$ cat config.mk
export PLATFORM = ihp-sg13g2
export DESIGN_NAME = fetch_unit
export DESIGN_NICKNAME = d
export VERILOG_FILES = /design/src/rtl/fetch_unit.sv
export SDC_FILE = /design/constraint.sdc
export NUM_CORES = 1
export LEC_CHECK = 0
export BUFFER_PORTS_ARGS = -buffer_cell sg13g2_buf_2
export CAP_MARGIN = 15
export CORE_MARGIN = 20
export CORE_UTILIZATION = 45
export DETAILED_ROUTE_END_ITERATION = 10
export PLACE_DENSITY_LB_ADDON = 0.1
export SKIP_CTS_REPAIR_TIMING = 1
export SLEW_MARGIN = 30
export SYNTH_ARGS = -nofsm -noshare
export SYNTH_HDL_FRONTEND = slang
export SYNTH_SLANG_ARGS = --single-unit
$ cat constraint.sdc
create_clock -name clk -period 1.7 [get_ports clk]
set_input_delay 0.085 -clock clk [delete_from_list [all_inputs] [get_ports clk]]
set_output_delay 0.085 -clock clk [all_outputs]
set_load 0.05 [all_outputs]
$ cat src/rtl/fetch_unit.sv
// Instruction fetch: owns the PC, drives a 1-cycle synchronous ROM, buffers words in a prefetch FIFO.
// Issue-to-valid latency is 2 cycles; fetch issue is credit-limited so a ROM return always has a free slot.
module fetch_unit #(
  parameter int ADDR_W = 8,
  parameter int DATA_W = 16,
  parameter int DEPTH  = 2,
  parameter logic [ADDR_W-1:0] RESET_PC = '0
) (
  input  logic              clk,
  input  logic              reset,
  output logic [ADDR_W-1:0] rom_address,
  output logic              rom_read_enable,
  input  logic [DATA_W-1:0] rom_data,
  output logic [DATA_W-1:0] instr_out,
  output logic [ADDR_W-1:0] instr_pc,
  output logic              instr_valid,
  input  logic              instr_ready,
  input  logic              redirect,
  input  logic [ADDR_W-1:0] redirect_pc,
  input  logic              halt,
  output logic [ADDR_W-1:0] pc
);
  localparam int PW = (DEPTH > 1) ? $clog2(DEPTH) : 1;
  localparam int CW = $clog2(DEPTH + 1);

  logic [ADDR_W-1:0] pc_q, pc_d;
  logic              inflight_q, inflight_d;
  logic [ADDR_W-1:0] inflight_pc_q, inflight_pc_d;
  logic [PW-1:0]     rd_ptr_q, rd_ptr_d, wr_ptr_q, wr_ptr_d;
  logic [CW-1:0]     count_q, count_d;
  logic [DATA_W-1:0] mem_dat_q [DEPTH];
  logic [ADDR_W-1:0] mem_pc_q  [DEPTH];
  logic [DATA_W-1:0] last_dat_q;
  logic [ADDR_W-1:0] last_pc_q;

  logic          pop, push, issue;
  logic [CW:0]   credit;

  assign instr_valid = (count_q != '0);
  assign pop         = instr_valid & instr_ready;
  // A return in the redirect cycle belongs to the old stream and is killed.
  assign push        = inflight_q & ~redirect;
  assign credit      = {1'b0, count_q} + (CW+1)'(inflight_q) - (CW+1)'(pop);
  assign issue       = reset & ~halt & (redirect | (credit < (CW+1)'(DEPTH)));

  assign rom_read_enable = issue;
  assign rom_address     = (reset & redirect) ? redirect_pc : pc_q;
  assign pc              = pc_q;

  // Once empty, the outputs keep showing the last word that was consumed.
  assign instr_out = instr_valid ? mem_dat_q[rd_ptr_q] : last_dat_q;
  assign instr_pc  = instr_valid ? mem_pc_q[rd_ptr_q]  : last_pc_q;

  always_comb begin
    pc_d          = pc_q;
    inflight_d    = issue;
    inflight_pc_d = inflight_pc_q;
    rd_ptr_d      = rd_ptr_q + PW'(pop);
    wr_ptr_d      = wr_ptr_q + PW'(push);
    count_d       = count_q + CW'(push) - CW'(pop);
    if (issue) begin
      inflight_pc_d = rom_address;
      pc_d          = rom_address + ADDR_W'(1);
    end else if (redirect) begin
      pc_d = redirect_pc;
    end
    if (redirect) begin
      rd_ptr_d = '0;
      wr_ptr_d = '0;
      count_d  = '0;
    end
  end

  always_ff @(posedge clk or negedge reset) begin
    if (!reset) begin
      pc_q          <= RESET_PC;
      inflight_q    <= 1'b0;
      inflight_pc_q <= '0;
      rd_ptr_q      <= '0;
      wr_ptr_q      <= '0;
      count_q       <= '0;
      last_dat_q    <= '0;
      last_pc_q     <= '0;
      for (int i = 0; i < DEPTH; i++) begin
        mem_dat_q[i] <= '0;
        mem_pc_q[i]  <= '0;
      end
    end else begin
      pc_q          <= pc_d;
      inflight_q    <= inflight_d;
      inflight_pc_q <= inflight_pc_d;
      rd_ptr_q      <= rd_ptr_d;
      wr_ptr_q      <= wr_ptr_d;
      count_q       <= count_d;
      if (pop) begin
        last_dat_q <= instr_out;
        last_pc_q  <= instr_pc;
      end
      if (push) begin
        mem_dat_q[wr_ptr_q] <= rom_data;
        mem_pc_q[wr_ptr_q]  <= inflight_pc_q;
      end
    end
  end
endmodule

==> results.json, run 1 <==
{
  "worstPathArrival_ps": 1490,
  "die_y_um": 174,
  "leakage_nw": 545,
  "antenna_cells": 0,
  "drc_errors": 0,
  "yosysMostFrequentCell": "mux2_1",
  "max_freq_mhz": 637,
  "synthCells": 341,
  "min_period_over_period": 0.924,
  "cts_tree": "built",
  "grt_pass1_vias": 3290,
  "finalHoldViolCount": 0,
  "drive_gt1_frac": 0.194,
  "synth_compound_area_frac": 0.0276,
  "synth_comb_area_leader": "multiplexers",
  "reg2reg_to": "pc[6]$_DFFE_PN0P_",
  "dieArea_um2": 30400,
  "h-tree-depth": 4,
  "vias_per_cell": 6.24,
  "hold_class": "in -> reg",
  "synth-simple-area-share": 0.0586,
  "via_count": 2932,
  "cts_sinks": 93,
  "groute.usage.overall": 0.0626,
  "fp-row-count": 34,
  "path_delay_family": "buffers and inverters",
  "synth_common_cells": "136 x mux2_1, 93 x dfrbpq_1, 13 x buf_2, 10 x nand2_1, 8 x nor2_1",
  "holdPathEnd": "pc[1]$_DFFE_PN0P_",
  "drtAntennaViolNets": 0,
  "tightest_slew_ps": 307,
  "netlist.area_leader.share": 0.560,
  "hp-start": "redirect_pc[1]",
  "whs_path_depth": 4,
  "syn_nets": 370,
  "synthMuxAreaShare": 0.303,
  "required_ps": 1620,
  "crit_top_cell": "buf_1",
  "cp_max_fo": 7,
  "report.final.slew_viol_count": 0,
  "io_buffer_count": 70,
  "yosys.area.top_type": "dfrbpq_1",
  "clkTransAtPathRegs_ps": 40,
  "crit_buf_inv": 3,
  "critPathSlowestCell": "dfrbpq_1",
  "power_density_nw_per_um2": 779,
  "slowest_delay_ps": 240,
  "synthXorXnorAreaFrac": 0.0143,
  "gr-total-overflow": 0,
  "r2r_slack_ps": 380,
  "cts-root-buf": "buf_4",
  "ys_types": 26,
  "worstSetupPathType": "reg -> out",
  "pin_count": 71,
  "synth_seq_area_share": 0.560,
  "setup_viol": 0,
  "clockBufferDepth": 2,
  "numCtsBuffers": 17,
  "layout.nets": 498,
  "rsz0062_at_grt": "no",
  "place_ws_ps": 323,
  "worstSetupStartpointType": "flip-flop",
  "routabilityCongestion": 0.504,
  "area_growth_pct": 17.6,
  "start_util": 0.473,
  "routedWlPerCell_um": 29.4,
  "clkLatencyLatePin_ps": 330,
  "antenna_found_initial": 0,
  "path_cells": "or2_1 -> a221oi_1 -> buf_1 -> buf_1 -> buf_2",
  "fin_crit_ps": 1570,
  "relSlewSlack": 0.877,
  "status": "finished, violations left",
  "syn_area_um2": 8140,
  "ir_drop_mv": 3.65,
  "final.fill_count": 902,
  "finalWorstSetupSlack_ps": 129,
  "drt_pass1_iterations": 4,
  "crit_path_end_kind": "output port",
  "r2r_cells": 6,
  "grt_max_degree": 17,
  "grt_pass1_wl_mm": 21.8,
  "routed_wl_mm": 13.8,
  "core_um2": 17200,
  "die_w_um": 174,
  "yosys_most_used_dff": "dfrbpq_1",
  "maxCapViolCount": 0,
  "synth.area.top_cells": "dfrbpq_1 56%, mux2_1 30%, buf_2 1.4%, a221oi_1 0.89%, nand2_1 0.89%",
  "fanout_violations": 1,
  "reg2reg_from": "inflight_q$_DFF_PN0_",
  "skew_ps": 5.22,
  "fin_hold_ws_ps": 16.7,
  "drtIter0Drc": 80,
  "yosys_warnings": 1,
  "syn_avg_cell_area_um2": 23.9,
  "ys_seq_elements": 93,
  "tap_cells": 0,
  "violations": "max-fanout violations",
  "dpl.hpwl_mm": 10.6
}
## per-layer routing
layer	GRT usage	wire (um)	vias to the layer above
Metal3	0.106	6400	32
Metal5	0	0	-
Metal1	-	-	1544
Metal2	0.149	7300	1356
Metal4	0	114	0
## placed cells by master (no fill, tap or decap), drive strengths merged
cell / instances
mux2: 136
buf: 131
dfrbpq: 93
dlygate4sd3: 20
nand2: 10
inv: 10
nor2: 8
o21ai: 7
a21oi: 7
a221oi: 5
xnor2: 5
nand4: 5
nor3: 5
or2: 4
nand2b: 4
and2: 4
and4: 4
xor2: 3
and3: 3
nor2b: 2
a21o: 2
nand3: 1
or3: 1
## worst max-delay path by stage
stage | slack (ps) | startpoint | end | cells past startpoint
floorplan | 520 | count_q[0]$_DFF_PN0_ | last_dat_q[10]$_DFFE_PN0P_ | 7
detailed placement | 320 | count_q[0]$_DFF_PN0_ | last_pc_q[4]$_DFFE_PN0P_ | 5
CTS | -8 | count_q[0]$_DFF_PN0_ | instr_out[6] | 5
global placement | 340 | count_q[1]$_DFF_PN0_ | instr_out[14] | 5
finish | 130 | inflight_q$_DFF_PN0_ | rom_read_enable | 5
global route | 7 | count_q[0]$_DFF_PN0_ | instr_out[15] | 5
## logic make-up (layout without fill, tap and decap cells)
kind of cell / Yosys count / count (layout)
compound gates: 21 / 21
xor+xnor: 8 / 8
buf+inv: 32 / 161
flops: 93 / 93
mux: 136 / 136
simple gates: 51 / 51
## area by class of cell
cell class,instances,area [um2],area share
flip-flops and latches,93,4560,0.476
multi-input cells,216,3290,0.343
repair buffers,134,1290,0.134
clock buffers,17,392,0.0409
inverters,7,38.1,0.00398
clock inverters,3,16.3,0.00171
## worst register-to-register path: stages (launching register included)
cell and delay, ps:
dfrbpq_1 240, or2_1 150, a221oi_1 230, buf_1 140
and4_2 210, a221oi_1 90, or3_1 140
## power by group
group	switching [mW]	internal, mW	total, mW
Clock	0.528	0.714	1.24
Sequential	0.247	3.90	4.15
Combinational	1.11	0.955	2.07
## flip-flops by register name (all words and copies together) (netlist names), 2 cells and up
| name | cells |
|---|---|
| mem_dat_q | 32 |
| last_dat_q | 16 |
| mem_pc_q | 16 |
| inflight_pc_q | 8 |
| last_pc_q | 8 |
| pc | 8 |
| count_q | 2 |
## stage by stage
stage / power [mW] / instance area, um2 / std cells / setup TNS [ps] / utilization
6_report: 7.46 / 9570 / 470 / 0 / 0.556
5_1_grt: 7.78 / 9570 / 470 / 0 / 0.556
4_1_cts: 7.51 / 9240 / 449 / -14.4 / 0.537
3_5_place_dp: 6.26 / 8830 / 429 / 0 / 0.513
3_3_place_gp: 6.23 / 8830 / 429 / 0 / 0.513
2_1_floorplan: 5.68 / 8140 / 341 / 0 / -
No activity file was read; power rests on OpenSTA's default activity.
==> run 2, diff against run 1 <==
- clock period: 1.7 -> 1.6 ns (I/O delays scaled with it)
==> results.json, run 2 (synthesized netlist as in run 1, its figures left out) <==
{
  "status": "finished, violations left",
  "violations": "max-fanout violations",
  "layout_top_registers": "mem_dat_q (32), last_dat_q (16), mem_pc_q (16)",
  "routedWlPerCell_um": 29.3,
  "clkTransAtPathRegs_ps": 40,
  "slowest_delay_ps": 340,
  "crit_top_cell": "buf_2",
  "routabilityCongestion": 0.503,
  "groute.usage.overall": 0.0630,
  "fin_crit_ps": 1480,
  "reg2reg_to": "pc[0]$_DFFE_PN0P_",
  "cts_sinks": 93,
  "crit_start": "redirect",
  "holdPathEnd": "pc[1]$_DFFE_PN0P_",
  "antenna_found_initial": 0,
  "layout.nets": 500,
  "multi_input_area_um2": 3290,
  "cp_max_fo": 7,
  "cts-root-buf": "buf_4",
  "h-tree-depth": 4,
  "grt_max_degree": 17,
  "r2r_slack_ps": 370,
  "path_delay_family": "buffers and inverters",
  "drt_pass1_iterations": 4,
  "drtIter0Drc": 69,
  "rsz0062_at_grt": "no",
  "io_buffer_count": 70,
  "pin_count": 71,
  "largest-register": "mem_dat_q",
  "clkLatencyLatePin_ps": 340,
  "grt_pass1_vias": 3337,
  "clockBufferDepth": 2,
  "dieArea_um2": 30400,
  "reg2reg_from": "inflight_q$_DFF_PN0_",
  "via_count": 2959,
  "ff_latch_area_um2": 4560,
  "path_cells": "dlygate4sd3_1 -> buf_2 -> buf_1 -> nor2b_1 -> a221oi_1 -> buf_1 -> buf_2 -> buf_2",
  "area_growth_pct": 18.5,
  "routed_wl_mm": 13.9,
  "critPathSlowestCell": "dlygate4sd3_1",
  "crit_path_end_kind": "output port",
  "max_freq_mhz": 673,
  "hp-start": "redirect_pc[1]",
  "core_um2": 17200,
  "ir_drop_mv": 6.94,
  "layout_commonest_cell": "mux2_1",
  "drive_gt1_frac": 0.208,
  "power_density_nw_per_um2": 824,
  "leakage_nw": 544,
  "dpl.hpwl_mm": 10.6,
  "report.final.slew_viol_count": 0,
  "fin_area_um2": 9650,
  "fanout_violations": 1,
  "grt_pass1_wl_mm": 21.8,
  "place_area_um2": 8870,
  "setup_viol": 0,
  "drc_errors": 0,
  "worstPathArrival_ps": 1400,
  "final_cell_mix": "136 x mux2_1, 93 x dfrbpq_1, 77 x buf_2",
  "skew_ps": 2.78,
  "whs_path_depth": 4,
  "drtAntennaViolNets": 0,
  "final.fill_count": 883,
  "min_period_over_period": 0.928,
  "numCtsBuffers": 17,
  "die_y_um": 174,
  "cts_tree": "built",
  "finalHoldViolCount": 0,
  "fp-row-count": 34,
  "gr-total-overflow": 0,
  "antenna_cells": 0,
  "die_w_um": 174,
  "largest_reg_flops": 32,
  "start_util": 0.473,
  "crit_buf_inv": 6,
  "maxCapViolCount": 0,
  "r2r_cells": 6,
  "total_power_mw": 7.94,
  "tightest_slew_ps": 401,
  "vias_per_cell": 6.27,
  "required_ps": 1520,
  "tap_cells": 0,
  "worstSetupStartpointType": "input port",
  "relSlewSlack": 0.840,
  "worstSetupPathType": "in -> out",
  "hold_class": "in -> reg"
}
## run 2: cell types whose count changed in the layout (fill, tap and decap cells not counted), sizes merged
cell / before / now
dlygate4sd3: 20 / 22
## run 2: metal layers
metal / GRT usage / wire, um
Metal5: 0 / 0
Metal4: 0 / 100
Metal3: 0.108 / 6440
Metal2: 0.148 / 7320
## run 2: layout make-up
cell class / count / share of cell area
clock buffer: 17 / 0.0406
clock inverter: 3 / 0.00169
inverter: 7 / 0.00395
multi-input combinational: 216 / 0.341
sequential: 93 / 0.472
timing repair buffer: 136 / 0.141
## run 2: worst register-to-register path, stage by stage, from the launching register on
cell and delay, ps:
dfrbpq_1 240, or2_1 140, a221oi_1 170, buf_1 160
buf_1 200, xnor2_1 140, o21ai_1 70
## run 2: worst max path at each step
stage / to / depth (start not counted)
after detailed placement: mem_dat_q[13]$_DFFE_PN0P_ / 6
after CTS: instr_pc[7] / 5
after global routing: instr_pc[7] / 5
after floorplan: last_dat_q[10]$_DFFE_PN0P_ / 7
after global placement: instr_pc[7] / 5
final: rom_read_enable / 8
## run 2: through the flow
stage	TNS (ps)	util	setup slack, ps	instances	hold WS (ps)
3_3_place_gp	0	0.515	237	430	262
3_5_place_dp	0	0.515	248	430	265
2_1_floorplan	0	-	418	341	177
4_1_cts	-741	0.539	-109	450	-89.5
6_report	0	0.560	115	472	4.54
5_1_grt	0	0.560	5.80	472	4.52
## run 2: where the power goes
group | switching, mW | internal, mW
clock | 0.565 | 0.760
sequential | 0.266 | 4.14
combinational | 1.19 | 1.02
